<file path="src/rtl/stepdown_pkg.sv">
// Shared types and default constants for the step-down soft-start controller.
// The timer width helper keeps one counter wide enough for every reload value.
package stepdown_pkg;

    typedef enum logic [2:0] {
        ST_OFF       = 3'd0,
        ST_PRECHARGE = 3'd1,
        ST_RAMP      = 3'd2,
        ST_DONE      = 3'd3,
        ST_HICCUP    = 3'd4
    } ss_state_e;

    localparam int DEF_CODE_W     = 6;
    localparam int DEF_FINAL_CODE = 63;
    localparam int DEF_PRESCALE   = 16;
    localparam int DEF_PRE_CYC    = 32;
    localparam int DEF_HICCUP_CYC = 1024;

    function automatic int timer_width(input int a, input int b, input int c);
        int m;
        m = a;
        if (b > m) m = b;
        if (c > m) m = c;
        return (m < 2) ? 1 : $clog2(m + 1);
    endfunction

endpackage

</file>
<file path="src/rtl/stepdown_softstart_ctrl_ss_timer.sv">
// Loadable down-counter; tc_o is high while the count sits at zero.
// Loading N-1 therefore yields a terminal count N clocks after the load.
module ss_timer #(
    parameter int W = 8
) (
    input  logic         clk,
    input  logic         rst,
    input  logic         load_i,
    input  logic [W-1:0] load_val_i,
    output logic         tc_o
);

    logic [W-1:0] cnt_q, cnt_d;

    always_comb begin
        cnt_d = cnt_q;
        if (load_i) begin
            cnt_d = load_val_i;
        end else if (cnt_q != '0) begin
            cnt_d = cnt_q - W'(1);
        end
    end

    always_ff @(posedge clk or posedge rst) begin
        if (rst) begin
            cnt_q <= '0;
        end else begin
            cnt_q <= cnt_d;
        end
    end

    assign tc_o = (cnt_q == '0);

endmodule

</file>
<file path="src/rtl/stepdown_softstart_ctrl.sv">
// Soft-start sequencer for a step-down converter: precharge wait, stepped DAC ramp,
// hold at final code, and hiccup off-time after an overcurrent event.
module stepdown_softstart_ctrl
    import stepdown_pkg::*;
#(
    parameter int CODE_W     = DEF_CODE_W,
    parameter int FINAL_CODE = DEF_FINAL_CODE,
    parameter int PRESCALE   = DEF_PRESCALE,
    parameter int PRE_CYC    = DEF_PRE_CYC,
    parameter int HICCUP_CYC = DEF_HICCUP_CYC
) (
    input  logic              clk,
    input  logic              rst,
    input  logic              CELV,
    input  logic              CELG,
    input  logic              SUB,
    input  logic              en,
    input  logic              uvlo_ok,
    input  logic              oc_fault,
    output logic [CODE_W-1:0] ref_code,
    output logic              drv_en,
    output logic              ss_active,
    output logic              ss_done,
    output logic              fault_flag
);

    localparam int CNT_W = timer_width(PRE_CYC, PRESCALE, HICCUP_CYC);

    ss_state_e         state_q, state_d;
    logic [CODE_W-1:0] code_q, code_d;
    logic              tmr_load;
    logic [CNT_W-1:0]  tmr_val;
    logic              tmr_tc;

    logic [CODE_W-1:0] ref_code_q, ref_code_d;
    logic              drv_en_q, drv_en_d;
    logic              ss_active_q, ss_active_d;
    logic              ss_done_q, ss_done_d;
    logic              fault_flag_q, fault_flag_d;

    // Supply and substrate pins carry no logic.
    logic unused_pins;
    assign unused_pins = ^{CELV, CELG, SUB};

    ss_timer #(
        .W(CNT_W)
    ) u_timer (
        .clk       (clk),
        .rst       (rst),
        .load_i    (tmr_load),
        .load_val_i(tmr_val),
        .tc_o      (tmr_tc)
    );

    always_comb begin
        state_d = state_q;
        code_d  = code_q;

        if (!(en && uvlo_ok)) begin
            state_d = ST_OFF;
        end else begin
            unique case (state_q)
                ST_OFF:       state_d = ST_PRECHARGE;
                ST_PRECHARGE: if (tmr_tc) state_d = ST_RAMP;
                ST_RAMP: begin
                    if (oc_fault) begin
                        state_d = ST_HICCUP;
                    end else if (tmr_tc) begin
                        if (code_q == CODE_W'(FINAL_CODE - 1)) begin
                            state_d = ST_DONE;
                        end else begin
                            code_d = code_q + CODE_W'(1);
                        end
                    end
                end
                ST_DONE:      if (oc_fault) state_d = ST_HICCUP;
                ST_HICCUP:    if (tmr_tc) state_d = ST_PRECHARGE;
                default:      state_d = ST_OFF;
            endcase
        end

        // Any state entry restarts the code; DONE is the only state that holds a nonzero code.
        if (state_d != state_q) begin
            code_d = (state_d == ST_DONE) ? CODE_W'(FINAL_CODE) : '0;
        end

        tmr_load = (state_d != state_q) || ((state_q == ST_RAMP) && tmr_tc);
        unique case (state_d)
            ST_PRECHARGE: tmr_val = CNT_W'(PRE_CYC - 1);
            ST_RAMP:      tmr_val = CNT_W'(PRESCALE - 1);
            ST_HICCUP:    tmr_val = CNT_W'(HICCUP_CYC - 1);
            default:      tmr_val = '0;
        endcase
    end

    // Outputs are decoded from the next state so they register on the same edge as the state.
    always_comb begin
        ref_code_d   = '0;
        drv_en_d     = 1'b0;
        ss_active_d  = 1'b0;
        ss_done_d    = 1'b0;
        fault_flag_d = 1'b0;
        unique case (state_d)
            ST_PRECHARGE: ss_active_d = 1'b1;
            ST_RAMP: begin
                ss_active_d = 1'b1;
                drv_en_d    = 1'b1;
                ref_code_d  = code_d;
            end
            ST_DONE: begin
                ss_done_d  = 1'b1;
                drv_en_d   = 1'b1;
                ref_code_d = code_d;
            end
            ST_HICCUP:    fault_flag_d = 1'b1;
            default:      ;
        endcase
    end

    always_ff @(posedge clk or posedge rst) begin
        if (rst) begin
            state_q      <= ST_OFF;
            code_q       <= '0;
            ref_code_q   <= '0;
            drv_en_q     <= 1'b0;
            ss_active_q  <= 1'b0;
            ss_done_q    <= 1'b0;
            fault_flag_q <= 1'b0;
        end else begin
            state_q      <= state_d;
            code_q       <= code_d;
            ref_code_q   <= ref_code_d;
            drv_en_q     <= drv_en_d;
            ss_active_q  <= ss_active_d;
            ss_done_q    <= ss_done_d;
            fault_flag_q <= fault_flag_d;
        end
    end

    assign ref_code   = ref_code_q;
    assign drv_en     = drv_en_q;
    assign ss_active  = ss_active_q;
    assign ss_done    = ss_done_q;
    assign fault_flag = fault_flag_q;

endmodule

</file>
<file path="config.mk">
export PLATFORM = ihp-sg13g2
export DESIGN_NAME = stepdown_softstart_ctrl
export DESIGN_NICKNAME = d
export VERILOG_FILES = /design/src/rtl/stepdown_pkg.sv /design/src/rtl/stepdown_softstart_ctrl_ss_timer.sv /design/src/rtl/stepdown_softstart_ctrl.sv
export SDC_FILE = /design/constraint.sdc
export NUM_CORES = 1
export LEC_CHECK = 0
export BUFFER_PORTS_ARGS = -buffer_cell sg13g2_buf_4
export CORE_AREA = 24 24 93 113
export DETAILED_ROUTE_END_ITERATION = 6
export DIE_AREA = 0 0 117 137
export PLACE_DENSITY = 0.77
export SLEW_MARGIN = 20
export SYNTH_ARGS = -nofsm -noshare
export SYNTH_HDL_FRONTEND = slang
export SYNTH_SLANG_ARGS = --single-unit
</file>
<file path="constraint.sdc">
create_clock -name clk -period 2.2 [get_ports clk]
set_input_delay 0.44 -clock clk [delete_from_list [all_inputs] [get_ports clk]]
set_output_delay 0.44 -clock clk [all_outputs]
set_load 0.05 [all_outputs]
</file>
<file path="ihp-sg13g2_excerpts/config.mk">
# Some lines of ihp-sg13g2/config.mk
# A value set with ?= is a default, which the design's own settings replace.
export DONT_USE_CELLS += \
sg13g2_lgcp_1 \
sg13g2_sighold \
sg13g2_slgcp_1 \
sg13g2_dfrbp_2
export MIN_ROUTING_LAYER    ?= Metal2
export MAX_ROUTING_LAYER    ?= Metal5
</file>
<file path="ihp-sg13g2_excerpts/tech.lef">
# Some lines of ihp-sg13g2/lef/sg13g2_tech.lef
LAYER Metal1
  TYPE ROUTING ;
  DIRECTION HORIZONTAL ;
  PITCH 0.42 ;
  WIDTH 0.16 ;
END Metal1
LAYER Metal2
  TYPE ROUTING ;
  DIRECTION VERTICAL ;
  PITCH 0.48 ;
  WIDTH 0.20 ;
END Metal2
LAYER Metal3
  TYPE ROUTING ;
  DIRECTION HORIZONTAL ;
  PITCH 0.42 ;
  WIDTH 0.20 ;
END Metal3
LAYER Metal4
  TYPE ROUTING ;
  DIRECTION VERTICAL ;
  PITCH 0.48 ;
  WIDTH 0.20 ;
END Metal4
LAYER Metal5
  TYPE ROUTING ;
  DIRECTION HORIZONTAL ;
  PITCH 0.42 ;
  WIDTH 0.20 ;
END Metal5
# Some lines of ihp-sg13g2/lef/sg13g2_stdcell.lef
SITE CoreSite
  CLASS CORE ;
  SIZE 0.48 BY 3.78 ;
END CoreSite
</file>
<file path="ihp-sg13g2_excerpts/setRC.tcl">
# Some lines of ihp-sg13g2/setRC.tcl
# Resistance in kohm and capacitance in pF, per um of wire. Final timing uses extracted values instead.
set_layer_rc -layer Metal2 -resistance 2.53519E-03 -capacitance 1.69121E-04
set_layer_rc -layer Metal3 -resistance 1.54329E-03 -capacitance 1.82832E-04
set_layer_rc -layer Metal4 -resistance 6.31424E-04 -capacitance 1.66454E-04
set_layer_rc -layer Metal5 -resistance 6.84051E-04 -capacitance 8.57431E-05
set_wire_rc -signal -resistance 2.07259E-03 -capacitance 1.73072E-04
set_wire_rc -clock -resistance 2.48603E-03 -capacitance 1.44812E-04
</file>
<file path="ihp-sg13g2_excerpts/cells.lib">
/* An excerpt, not the whole library; the values are those that the flow read. It holds, for a
   selection of cell families, the type with the most total area after synthesis of the first run.
   Some cells of the worst setup path after synthesis of the first run are included. Some of that
   path's arcs have their delay table, with only the index points near the path's slews and loads.
   Of an arc's conditions, only those that set its delay on the path are kept. The other tables are
   samples, cut to their first index points. Everything else is left out. */
/* ihp-sg13g2/lib/sg13g2_stdcell_typ_1p20V_25C.lib */
library (sg13g2_stdcell_typ_1p20V_25C) {
  delay_model : table_lookup;
  capacitive_load_unit (1,pf);
  leakage_power_unit : "1pW";
  time_unit : "1ns";
  voltage_unit : "1V";
  input_threshold_pct_fall : 50;
  input_threshold_pct_rise : 50;
  nom_temperature : 25;
  nom_voltage : 1.2;
  output_threshold_pct_fall : 50;
  output_threshold_pct_rise : 50;
  slew_lower_threshold_pct_fall : 20;
  slew_lower_threshold_pct_rise : 20;
  slew_upper_threshold_pct_fall : 80;
  slew_upper_threshold_pct_rise : 80;
  operating_conditions (sg13g2_stdcell_typ_1p20V_25C) {
    process : 1;
    temperature : 25;
    voltage : 1.2;
  }
  lu_table_template (TIMING_DELAY_7x7ds1) {
    variable_1 : input_net_transition;
    variable_2 : total_output_net_capacitance;
  }
  power_lut_template (passive_POWER_7x1ds1) {
    variable_1 : input_transition_time;
  }
  cell (sg13g2_a21o_1) {
    area : 12.7008;
    pin (X) {
      direction : "output";
      function : "((A1*A2)+B1)";
      max_capacitance : 0.3;
      timing () {
        related_pin : "B1";
        timing_sense : positive_unate;
        timing_type : combinational;
        when : "(A1 * !A2)";
        cell_rise (TIMING_DELAY_7x7ds1) {
          index_1 ("0.0186, 0.0966");
          index_2 ("0.001, 0.0234, 0.039");
          values ( \
            "0.0528939, 0.119182, 0.162454", \
            "0.0869486, 0.154797, 0.198204" \
          );
        }
      }
    }
    pin (A1) {
      direction : "input";
      capacitance : 0.00271758;
      rise_capacitance : 0.00270998;
      fall_capacitance : 0.00272519;
    }
    pin (A2) {
      direction : "input";
      capacitance : 0.00280734;
      rise_capacitance : 0.00285139;
      fall_capacitance : 0.00276328;
    }
    pin (B1) {
      direction : "input";
      capacitance : 0.00263163;
      rise_capacitance : 0.00269596;
      fall_capacitance : 0.00256731;
    }
  }
  cell (sg13g2_a21oi_1) {
    area : 9.072;
    cell_leakage_power : 114.477;
    pin (Y) {
      direction : "output";
      function : "!((A1*A2)+B1)";
      max_capacitance : 0.3;
    }
    pin (A1) {
      direction : "input";
      capacitance : 0.00301392;
      rise_capacitance : 0.00298592;
      fall_capacitance : 0.00304192;
    }
    pin (A2) {
      direction : "input";
      capacitance : 0.00304949;
      rise_capacitance : 0.00309582;
      fall_capacitance : 0.00300316;
    }
    pin (B1) {
      direction : "input";
      capacitance : 0.00287829;
      rise_capacitance : 0.0029488;
      fall_capacitance : 0.00280779;
    }
  }
  cell (sg13g2_a221oi_1) {
    area : 14.5152;
    pin (Y) {
      direction : "output";
      function : "!((A1*A2)+(B1*B2)+C1)";
      max_capacitance : 0.3;
      timing () {
        related_pin : "B1";
        timing_sense : negative_unate;
        timing_type : combinational;
        when : "(A1 * !A2 * B2 * !C1)";
        cell_rise (TIMING_DELAY_7x7ds1) {
          index_1 ("0.0186, 0.0966");
          index_2 ("0.001, 0.0234, 0.039");
          values ( \
            "0.0954356, 0.296232, 0.433787", \
            "0.122105, 0.32595, 0.464102" \
          );
        }
      }
    }
    pin (A1) {
      direction : "input";
      capacitance : 0.00296655;
      rise_capacitance : 0.00294125;
      fall_capacitance : 0.00299185;
    }
    pin (A2) {
      direction : "input";
      capacitance : 0.00300247;
      rise_capacitance : 0.00305076;
      fall_capacitance : 0.00295419;
    }
    pin (B1) {
      direction : "input";
      capacitance : 0.00292453;
      rise_capacitance : 0.00291621;
      fall_capacitance : 0.00293285;
    }
    pin (B2) {
      direction : "input";
      capacitance : 0.00302059;
      rise_capacitance : 0.00308525;
      fall_capacitance : 0.00295594;
    }
    pin (C1) {
      direction : "input";
      capacitance : 0.0028559;
      rise_capacitance : 0.00293337;
      fall_capacitance : 0.00277843;
    }
  }
  cell (sg13g2_and3_1) {
    area : 12.7008;
    pin (X) {
      direction : "output";
      function : "(A*B*C)";
      max_capacitance : 0.3;
      timing () {
        related_pin : "C";
        timing_sense : positive_unate;
        timing_type : combinational;
        cell_rise (TIMING_DELAY_7x7ds1) {
          index_1 ("0.174, 0.3294");
          index_2 ("0.001, 0.0234");
          values ( \
            "0.152779, 0.230248", \
            "0.18448, 0.264937" \
          );
        }
      }
    }
    pin (A) {
      direction : "input";
      capacitance : 0.00253572;
      rise_capacitance : 0.0025286;
      fall_capacitance : 0.00254283;
    }
    pin (B) {
      direction : "input";
      capacitance : 0.00251441;
      rise_capacitance : 0.00255653;
      fall_capacitance : 0.00247229;
    }
    pin (C) {
      direction : "input";
      capacitance : 0.00252248;
      rise_capacitance : 0.00257661;
      fall_capacitance : 0.00246835;
    }
  }
  cell (sg13g2_buf_4) {
    area : 14.5152;
    cell_leakage_power : 337.354;
    pin (X) {
      direction : "output";
      function : "A";
      max_capacitance : 1.2;
      timing () {
        related_pin : "A";
        timing_sense : positive_unate;
        timing_type : combinational;
        cell_rise (TIMING_DELAY_7x7ds1) {
          index_1 ("0.0186, 0.0966");
          index_2 ("0.001, 0.0936, 0.156");
          values ( \
            "0.0708627, 0.146472, 0.190494", \
            "0.112562, 0.189354, 0.233147" \
          );
        }
      }
    }
    pin (A) {
      direction : "input";
      capacitance : 0.00370215;
      rise_capacitance : 0.0038592;
      fall_capacitance : 0.00354511;
    }
  }
  cell (sg13g2_dfrbpq_1) {
    area : 48.9888;
    cell_leakage_power : 510.516;
    pin (Q) {
      direction : "output";
      function : "IQ";
      max_capacitance : 0.3;
    }
    pin (CLK) {
      direction : "input";
      capacitance : 0.00276968;
      rise_capacitance : 0.00296935;
      fall_capacitance : 0.00253673;
      internal_power () {
        rise_power (passive_POWER_7x1ds1) {
          index_1 ("0.0186, 0.0966");
          values ( \
            "0.0110468, 0.0106605" \
          );
        }
      }
    }
    pin (D) {
      direction : "input";
      capacitance : 0.00141962;
      rise_capacitance : 0.00140953;
      fall_capacitance : 0.00142972;
    }
    pin (RESET_B) {
      direction : "input";
      capacitance : 0.00508666;
      rise_capacitance : 0.00509659;
      fall_capacitance : 0.00507838;
    }
    ff (IQ,IQN) {
      clear : "RESET_B'";
      clocked_on : "CLK";
      next_state : "D";
    }
  }
  cell (sg13g2_mux2_1) {
    area : 18.144;
    pin (X) {
      direction : "output";
      function : "(!S*A0)+(S*A1)";
      max_capacitance : 0.3;
      timing () {
        related_pin : "S";
        timing_sense : negative_unate;
        timing_type : combinational;
        when : "(A0 * !A1)";
        cell_fall (TIMING_DELAY_7x7ds1) {
          index_1 ("0.0186, 0.0966");
          index_2 ("0.001, 0.0234");
          values ( \
            "0.138607, 0.204684", \
            "0.171992, 0.237997" \
          );
        }
      }
    }
    pin (A0) {
      direction : "input";
      capacitance : 0.00278055;
      rise_capacitance : 0.00282301;
      fall_capacitance : 0.00273808;
    }
    pin (A1) {
      direction : "input";
      capacitance : 0.00288461;
      rise_capacitance : 0.0029269;
      fall_capacitance : 0.00284232;
    }
    pin (S) {
      direction : "input";
      capacitance : 0.00505031;
      rise_capacitance : 0.00509659;
      fall_capacitance : 0.00500403;
    }
  }
  cell (sg13g2_nand2_1) {
    area : 7.2576;
    pin (Y) {
      direction : "output";
      function : "!(A*B)";
      max_capacitance : 0.3;
      timing () {
        related_pin : "B";
        timing_sense : negative_unate;
        timing_type : combinational;
        cell_fall (TIMING_DELAY_7x7ds1) {
          index_1 ("0.0186, 0.0966");
          index_2 ("0.001, 0.0234, 0.039");
          values ( \
            "0.0350609, 0.128175, 0.191859", \
            "0.0596944, 0.16506, 0.229528" \
          );
        }
      }
    }
    pin (A) {
      direction : "input";
      capacitance : 0.00288593;
      rise_capacitance : 0.00292764;
      fall_capacitance : 0.00284422;
    }
    pin (B) {
      direction : "input";
      capacitance : 0.00297812;
      rise_capacitance : 0.00309603;
      fall_capacitance : 0.0028602;
    }
  }
  cell (sg13g2_nor2_1) {
    area : 7.2576;
    cell_leakage_power : 82.9235;
    pin (Y) {
      direction : "output";
      function : "!(A+B)";
      max_capacitance : 0.3;
    }
    pin (A) {
      direction : "input";
      capacitance : 0.00304068;
      rise_capacitance : 0.00301218;
      fall_capacitance : 0.00306918;
    }
    pin (B) {
      direction : "input";
      capacitance : 0.00291906;
      rise_capacitance : 0.00299277;
      fall_capacitance : 0.00284534;
    }
  }
  cell (sg13g2_o21ai_1) {
    area : 9.072;
    cell_leakage_power : 126.64;
    pin (Y) {
      direction : "output";
      function : "!((A1+A2)*B1)";
      max_capacitance : 0.3;
    }
    pin (A1) {
      direction : "input";
      capacitance : 0.00337155;
      rise_capacitance : 0.00346418;
      fall_capacitance : 0.00327892;
    }
    pin (A2) {
      direction : "input";
      capacitance : 0.0033406;
      rise_capacitance : 0.00352754;
      fall_capacitance : 0.00315366;
    }
    pin (B1) {
      direction : "input";
      capacitance : 0.00320963;
      rise_capacitance : 0.00329962;
      fall_capacitance : 0.00311964;
    }
  }
  cell (sg13g2_or2_1) {
    area : 9.072;
    pin (X) {
      direction : "output";
      function : "(A+B)";
      max_capacitance : 0.3;
      timing () {
        related_pin : "A";
        timing_sense : positive_unate;
        timing_type : combinational;
        cell_fall (TIMING_DELAY_7x7ds1) {
          index_1 ("0.0186, 0.0966, 0.174, 0.3294");
          index_2 ("0.001, 0.0234");
          values ( \
            "0.0927283, 0.157376", \
            "0.122088, 0.187558", \
            "0.142595, 0.209748", \
            "0.172335, 0.242905" \
          );
        }
      }
    }
    pin (A) {
      direction : "input";
      capacitance : 0.00246875;
      rise_capacitance : 0.0024593;
      fall_capacitance : 0.00247819;
    }
    pin (B) {
      direction : "input";
      capacitance : 0.00229712;
      rise_capacitance : 0.00234896;
      fall_capacitance : 0.00224527;
    }
  }
}
</file>
Cells and area after synthesis of the first run, for the excerpt's cell types
Instances and area
  dfrbpq_1: number 28, area 1371.7 um2
  o21ai_1: number 27, area 244.9 um2
  a21oi_1: number 21, area 190.5 um2
  nor2_1: number 16, area 116.1 um2
  a21o_1: number 7, area 88.9 um2
  buf_4: number 6, area 87.1 um2
  nand2_1: number 11, area 79.8 um2
  mux2_1: number 3, area 54.4 um2
  or2_1: number 5, area 45.4 um2
  a221oi_1: number 3, area 43.5 um2
  and3_1: number 2, area 25.4 um2
  types not in the excerpt (23): number 78, area 807.4 um2
  all cells: number 207, area 3155.2 um2

Worst setup path after synthesis of the first run, arc by arc
No wires, ideal clock.
Start of the path
  path kind: input -> register
  input arrival: 0.4400 ns
Arc by arc
  nand2_1: pins B to Y, transitions rise to fall, slew at the input 0.0000 ns, load 0.0193 pF, arc delay 0.1028 ns
  or2_1: pins A to X, transitions fall to fall, slew at the input 0.1164 ns, load 0.0029 pF, arc delay 0.1330 ns
  a221oi_1: pins B1 to Y, transitions fall to rise, slew at the input 0.0291 ns, load 0.0174 pF, arc delay 0.2462 ns
  and3_1: pins C to X, transitions rise to rise, slew at the input 0.2830 ns, load 0.0039 pF, arc delay 0.1852 ns
  buf_4: pins A to X, transitions rise to rise, slew at the input 0.0397 ns, load 0.0215 pF, arc delay 0.0989 ns
  a21o_1: pins B1 to X, transitions rise to rise, slew at the input 0.0393 ns, load 0.0081 pF, arc delay 0.0830 ns
  mux2_1: pins S to X, transitions rise to fall, slew at the input 0.0490 ns, load 0.0014 pF, arc delay 0.1529 ns
End of the path
  data arrival time: 1.4420 ns
  required time: 2.0780 ns
  path slack: 0.6360 ns

==> results of run 1 <==
power by group:
group          switching (mW)  internal (mW)  total, mW
registers              0.0526          0.798      0.850
logic                   0.190          0.151      0.341
clock network           0.102         0.0841      0.187
state kept, by name (all words and copies together) (netlist names):
| register | cells |
|---|---|
| code_q | 6 |
| fault_flag | 1 |
| state_q | 2 |
| ss_done | 1 |
| ss_active | 1 |
| u_timer.cnt_q | 11 |
| ref_code | 6 |
worst paths after layout:
path	slack, ps	depth (start not counted)	to
hold reg to reg	300	2	u_timer.cnt_q[10]
max in group asynchronous	1220	4	u_timer.cnt_q[9]
min in group asynchronous	460	2	code_q[2]
setup reg to reg	500	8	code_q[1]
hold / removal	300	2	u_timer.cnt_q[10]
setup / recovery	500	8	code_q[1]
critical path: stages (launching register included):
cell and delay, ps:
dfrbpq_1 230, buf_1 150, or2_1 140, or2_1 100
a221oi_1 300, and3_1 290, a21oi_2 90, buf_1 160
o21ai_1 110
placed cells by master, fill, tap and decap left out, drive strengths merged, types with 5 or more instances in the layout:
| cell type | count |
|---|---|
| a21oi | 22 |
| a21o | 7 |
| or2 | 5 |
| nor3 | 7 |
| buf | 32 |
| dfrbpq | 28 |
| nor2 | 17 |
| or3 | 5 |
| nand2b | 7 |
| xnor2 | 5 |
| nor4 | 5 |
| nand3 | 6 |
| nand2 | 12 |
| nor2b | 9 |
| and2 | 9 |
| o21ai | 27 |
| inv | 10 |
per-layer routing:
metal / track usage, % / up-vias / wire length [um]
Metal1: - / 803 / -
Metal2: 14.04 / 720 / 3157
Metal3: 6.614 / 72 / 2010
Metal4: 0.4557 / 2 / 433
Metal5: 0 / - / 20
logic make-up after synthesis:
logic type | synth area share [%]
AND/OR/NAND/NOR | 27.54
AO/OA/AOI/OAI | 18.80
flip-flops | 43.47
buffers and inverters | 4.773
XOR/XNOR | 3.680
multiplexers | 1.725
stage by stage:
stage	util, %	cell area (sq um)
final	60.11	3431
after global routing	60.11	3431
after CTS	60.11	3431
after detailed placement	58.84	3358
after global placement	58.84	3358
after floorplan	-	3155
cell type report:
class | instances | area, sq um | share of cell area [%]
inverters | 10 | 56.25 | 1.639
repair buffers | 27 | 297.6 | 8.673
multi-input cells | 162 | 1633 | 47.59
clock buffers | 5 | 72.58 | 2.115
flip-flops and latches | 28 | 1372 | 39.98
==> out/results.txt, run 1 <==
RD Place Congestion - 0.4729
total power - 1.378 mW
Setup CP Type - reg2reg
Final Non-Filler Cells - 232
Site Rows - 22
sequential-to-total area share from yosys stat - 43.47%
final setup skew - 8.997 ps
FF+latch count, synth - 28
fill count - 324
die width - 117 um
share of cells above drive strength 1 - 12.07%
Antenna Nets Post-Route - 0
NumNets Final - 242
Yosys cell types - 34
Setup TNS - 0 ps
Syn Std Cell Area - 3155 sq um
fin crit share - 77.25%
clock slew at reported path FFs - 50 ps
RSZ-0062 raised after global routing - no
Worst setup SP type - flop
max-fanout violation count - 0
number of global-route vias before repair - 1561
TritonCTS clock tree - done
IO buf count - 14
# resized after CTS - 0
worst setup margin - 500.6 ps
Slew Limit Fails - 0
Synth area leaders - dfrbpq_1 43%, o21ai_1 7.8%, a21oi_1 6.0%
Vias - 1597
CTS sink cnt - 28
Pleak - 155.0 nW
Clock Path Buffers - 2
Tmin final - 1699 ps
pre-CTS WS - 324.9 ps
CTS H-tree lvls - 2
initial antenna violation count - 0
final setup fails - 0
Core Footprint - 5708 sq um
TritonCTS Buffers - 5
max frequency - 0.5884 GHz
DRT iter0 DRCs - 108
first-pass GRT wire length - 9496 um
GRT Util Overall - 5.053%
peak supply drop - 4.344 mV
Post-CTS Setup Bufs - 0
P&R area growth vs syn - 8.741%
CP Max Fanout - 7
start point of the critical path - fault_flag
top-area cell type share of the netlist area - 43.47%
CP required - 2270 ps
Syn Nets - 215
Synth warnings - 1
WL final - 5622 um
Initial Util - 55.28%
root buffer cell - buf_4
Worst Max-Slew Pin Slew - 343.6 ps
First-pass DRT Iterations - 4
Worst Setup End Kind - flop
grt ovf - 0
DR WL/cell - 24.23 um
post-DP HPWL - 4446 um
Commonest cells post-synth - 28 x dfrbpq_1, 27 x o21ai_1, 21 x a21oi_1
largest net degree at the start of global routing - 9
Tapcells - 0
IO Pins - 18
CTS Hold Buffers Added - 0
post-placement cell count - 227
clock latency on the worst-skew pair - 200 ps
Synth Area per Inst - 15.24 sq um
hold_sp - u_timer.cnt_q[10]
Power Density - 401.6 nW/um^2
die height - 137 um
DRC Markers - 0
status - completed
Max-cap violations - 0
Primary FF master, synth - dfrbpq_1
Synth area leader - dfrbpq_1
max_slew headroom - 86.30%
final hold vios - 0
CP arrival - 1770 ps
# diodes - 0
Vias/cell - 6.884
Min Hold Slack - 299.5 ps
Hold Path Class - reg2reg
Syn Inst Count - 207
RR Startpoint - fault_flag
count leader, synth - dfrbpq_1
DIE AREA - 16030 sq um
No activity file was read; power rests on OpenSTA's default activity.
==> inputs of run 2 (changes only) <==
==> constraint.sdc (replaced) <==
create_clock -name clk -period 1.6 [get_ports clk]
set_input_delay 0.32 -clock clk [delete_from_list [all_inputs] [get_ports clk]]
set_output_delay 0.32 -clock clk [all_outputs]
set_load 0.05 [all_outputs]
==> run 2 against run 1 <==
  * Non-clock buffer count increased by 21
  * Worst hold slack improved by 9.9 ps
  * Clock skew decreased by 6.5 ps
==> out/results.txt, run 2 (synthesis gave the netlist of run 1 again) <==
status - completed
GRT Util Overall - 5.253%
CTS Hold Buffers Added - 0
worst setup margin - 121.1 ps
IO Pins - 18
DIE AREA - 16030 sq um
worst-path cell chain - nor4_1 -> nand3_1 -> buf_2 -> and2_1 -> nor4_2 -> buf_1 -> a21oi_1 -> a21oi_1
Reg with most FFs - u_timer.cnt_q
number of global-route vias before repair - 1669
First-pass DRT Iterations - 4
Largest register FFs - 11
pre-CTS WS - 67.29 ps
final setup fails - 0
Initial Util - 55.28%
first-pass GRT wire length - 9734 um
Tmin final - 1479 ps
CP Max Fanout - 8
register share of total power - 60.6%
Clock Path Buffers - 2
Vias/cell - 6.585
IO buf count - 14
WL final - 5822 um
DRC Markers - 0
Site Rows - 22
Vias - 1666
NumNets Final - 263
most frequent CP cell - a21oi_1
Hold Path Class - reg2reg
clock latency on the worst-skew pair - 200 ps
Worst Reg-to-Reg Cells - 8
# diodes - 0
sw frac - 25.18%
RD Place Congestion - 0.4734
Worst Setup End Kind - flop
initial antenna violation count - 0
clock share of power - 12.9%
Core Footprint - 5708 sq um
slowest cell delay on critical path - 230 ps
final setup skew - 2.478 ps
Finished Core Util - 63.60%
most common cell after layout, fill and taps aside - dfrbpq_1
Setup TNS - 0 ps
max frequency - 0.6762 GHz
root buffer cell - buf_4
Slew Limit Fails - 0
DR WL/cell - 23.01 um
post-DP HPWL - 4723 um
Pleak - 147.2 nW
grt ovf - 0
Setup CP Type - reg2reg
CP required - 1670 ps
slowest CP cell - dfrbpq_1
die width - 117 um
largest net degree at the start of global routing - 9
fill count - 309
switching power - 0.4887 mW
CTS H-tree lvls - 2
share of cells above drive strength 1 - 14.62%
Worst setup SP type - flop
peak supply drop - 5.226 mV
total power - 1.941 mW
final hold vios - 0
P&R area growth vs syn - 15.07%
max-fanout violation count - 0
Tapcells - 0
Max-cap violations - 0
Power Density - 534.5 nW/um^2
TritonCTS clock tree - done
die height - 137 um
Antenna Nets Post-Route - 0
hold depth - 2
DRT iter0 DRCs - 106
fin crit share - 92.43%
Worst Max-Slew Pin Slew - 249.3 ps
clock slew at reported path FFs - 50 ps
CTS sink cnt - 28
max_slew headroom - 90.06%
P_int - 1.452 mW
CP arrival - 1550 ps
TritonCTS Buffers - 5
Min Hold Slack - 309.4 ps
commonest cells after routing, fill and taps aside - 28 x dfrbpq_1, 27 x o21ai_1, 27 x buf_1
combinational power share - 26.4%
[run 2: changes by cell type in the layout (fill, tap and decap cells not counted)]
cell / change
nor4_1: -1
nor2_2: +1
buf_1: +14
buf_8: +1
nor4_2: +1
buf_2: +5
nor2_1: -1
buf_4: +1
[run 2: stage by stage]
step	std cells	cell area [sq um]
floorplan	207	3155
global placement	245	3520
detailed placement	245	3520
CTS	250	3593
global route	253	3631
finish	253	3631
[run 2: timing repair]
item / CTS / global route
resized for setup: 0 / 2
setup buffers: 0 / 3
endpoints found under the setup margin: 0 / 13
[run 2: power by group through the flow]
stage | sequential (mW) | combinational [mW] | clock (mW)
after detailed placement | 1.18 | 0.496 | 0
after global routing | 1.19 | 0.564 | 0.287
after CTS | 1.17 | 0.499 | 0.261
after floorplan | 1.17 | 0.375 | 0
final | 1.18 | 0.513 | 0.251
after global placement | 1.17 | 0.476 | 0
[run 2: critical path, delay by kind of cell, from the launching register on]
kind,cells,cell delay (ps)
AND/OR/NAND/NOR,4,650
buffers and inverters,2,320
flip-flops,1,230
AO/OA/AOI/OAI,2,150
[run 2: worst paths after layout]
kind / start / end / slack (ps)
setup / recovery: u_timer.cnt_q[0] / ref_code[3] / 120
hold / removal: u_timer.cnt_q[10] / u_timer.cnt_q[10] / 310
setup reg to reg: u_timer.cnt_q[0] / ref_code[3] / 120
hold reg to reg: u_timer.cnt_q[10] / u_timer.cnt_q[10] / 310
max in group asynchronous: rst / u_timer.cnt_q[7] / 860
min in group asynchronous: rst / code_q[5] / 460
[run 2: cell type report]
class / instances / area, sq um / share of cell area [%]
multi-input combinational: 162 / 1647 / 45.38
sequential: 28 / 1372 / 37.78
timing repair buffer: 48 / 482.6 / 13.29
clock buffer: 5 / 72.58 / 1.999
inverter: 10 / 56.25 / 1.549
[run 2: metal layers]
metal | wire [um] | global-route usage (%) | part of all wire (%) | vias to the layer above
Metal1 | - | - | - | 843
Metal5 | 0 | 0 | 0 | -
Metal2 | 3285 | 14.64 | 56 | 739
Metal3 | 2007 | 6.415 | 34 | 84
Metal4 | 530 | 1.025 | 9.1 | 0
==> inputs of run 3 (changes only) <==
--- a/config.mk
+++ b/config.mk
@@ -7,6 +7,7 @@
 export LEC_CHECK = 0
 export BUFFER_PORTS_ARGS = -buffer_cell sg13g2_buf_4
 export CORE_AREA = 24 24 93 113
+export CTS_BUF_LIST = sg13g2_buf_16
 export DETAILED_ROUTE_END_ITERATION = 6
 export DIE_AREA = 0 0 117 137
 export PLACE_DENSITY = 0.77
==> run 3 against run 2 <==
  * Design area up 4.1%
  * Core utilization is 2.6 points higher
  * Die area unchanged
  * Worst setup slack lost 22 ps
  * Wire length rose by 2.0%
  * Critical path depth did not move
  * Clock power rose to 2.6 times the previous value
  * Critical path type unchanged
  * Non-clock buffer count is the same
  * Global-route usage about the same
  * Combinational power hardly changed
  * Clock skew about the same
  * First-iteration DRC count grew 37%
==> out/results.txt, run 3 (synthesis gave the netlist of run 1 again) <==
P&R area growth vs syn - 19.84%
Min Hold Slack - 310.9 ps
DIE AREA - 16030 sq um
WL final - 5938 um
Clock Path Buffers - 2
First-pass DRT Iterations - 4
Placed Area - 3520 sq um
post-DP HPWL - 4723 um
Pleak - 143.7 nW
pre-CTS WS - 67.29 ps
IO Pins - 18
Reg area - 1372 sq um
final setup fails - 0
Worst Max-Slew Pin Slew - 256.8 ps
clock slew at reported path FFs - 20 ps
Initial Util - 55.28%
most common cell after layout, fill and taps aside - dfrbpq_1
max frequency - 0.6664 GHz
Slew Limit Fails - 0
Design Area, Final - 3781 sq um
Power Density - 618.6 nW/um^2
Antenna Nets Post-Route - 0
NumNets Final - 263
Core Footprint - 5708 sq um
CP required - 1600 ps
DRC Markers - 0
status - completed
GRT Util Overall - 5.296%
Hold Path Class - reg2reg
TritonCTS clock tree - done
fin crit share - 93.79%
fill count - 294
Max-cap violations - 0
Vias - 1682
Site Rows - 22
CTS Hold Buffers Added - 0
IO buf count - 14
peak supply drop - 4.814 mV
DRT iter0 DRCs - 145
root buffer cell - buf_16
Tapcells - 0
max_slew headroom - 89.76%
CTS H-tree lvls - 2
number of global-route vias before repair - 1672
Setup CP Type - reg2reg
Reg with most FFs - u_timer.cnt_q
die width - 117 um
clock latency on the worst-skew pair - 140 ps
worst setup margin - 99.29 ps
CP Max Fanout - 5
# diodes - 0
final setup skew - 2.174 ps
share of cells above drive strength 1 - 14.23%
CTS sink cnt - 28
Worst Setup End Kind - flop
Final Non-Filler Cells - 253
TritonCTS Buffers - 5
largest net degree at the start of global routing - 9
die height - 137 um
first-pass GRT wire length - 9928 um
final hold vios - 0
post-placement cell count - 245
grt ovf - 0
CP arrival - 1500 ps
total power - 2.339 mW
Largest register FFs - 11
Tmin final - 1501 ps
commonest cells after routing, fill and taps aside - 28 x dfrbpq_1, 27 x o21ai_1, 27 x buf_1
DR WL/cell - 23.47 um
max-fanout violation count - 0
RD Place Congestion - 0.4734
initial antenna violation count - 0
Vias/cell - 6.648
Multi-input gate area - 1644 sq um
Worst setup SP type - flop
-- run 3: cell types whose count changed in the layout (fill, tap and decap cells not counted) --
cell	previous run	this run
buf_16	0	5
buf_4	20	15
nor2_1	15	16
nor2_2	2	1
-- run 3: area by class of cell --
class                           instances  area share [%]
Sequential cell                        28           36.28
Clock buffer                            5           5.998
Timing Repair Buffer                   48           12.76
Multi-Input combinational cell        162           43.47
Inverter                               10           1.488
-- run 3: path summary, 6_finish.rpt --
kind | start | endpoint | slack [ps] | depth (start not counted)
worst max-delay path | u_timer.cnt_q[4] | code_q[3] | 100 | 8
min in group asynchronous | rst | code_q[5] | 510 | 2
max in group asynchronous | rst | u_timer.cnt_q[7] | 800 | 3
worst max register to register | u_timer.cnt_q[4] | code_q[3] | 100 | 8
worst min-delay path | u_timer.cnt_q[10] | u_timer.cnt_q[10] | 310 | 2
worst min register to register | u_timer.cnt_q[10] | u_timer.cnt_q[10] | 310 | 2
-- run 3: where the power goes --
part           internal, mW  total (mW)  switching (mW)
logic                 0.239       0.512           0.273
registers              1.10        1.18          0.0791
clock network         0.455       0.645           0.190
total                  1.80        2.34           0.542
-- run 3: repair_timing --
item                                    CTS  global route
endpoints found under the setup margin    0            13
resized for setup                         0             1
setup buffers                             0             3
-- run 3: worst max-delay path, stage by stage (launching register included) --
cell	delay, ps
dfrbpq_1	220
or4_1	250
nor3_2	150
buf_2	130
nand4_1	130
buf_1	140
nor2_1	120
xnor2_1	100
o21ai_1	110
-- run 3: through the flow --
stage               utilization, %  setup TNS, ps
CTS                          65.64              0
detailed placement           61.67              0
global route                 66.24        -0.4923
finish                       66.24              0
global placement             61.67              0
floorplan                        -              0
-- run 3: layer usage --
metal   global-route usage (%)  vias to the layer above  routed length (um)
Metal3                   6.680                       90                2084
Metal5                       0                        -                   0
Metal2                   14.78                      748                3362
Metal4                  0.7405                        0                 491
Metal1                       -                      844                   -
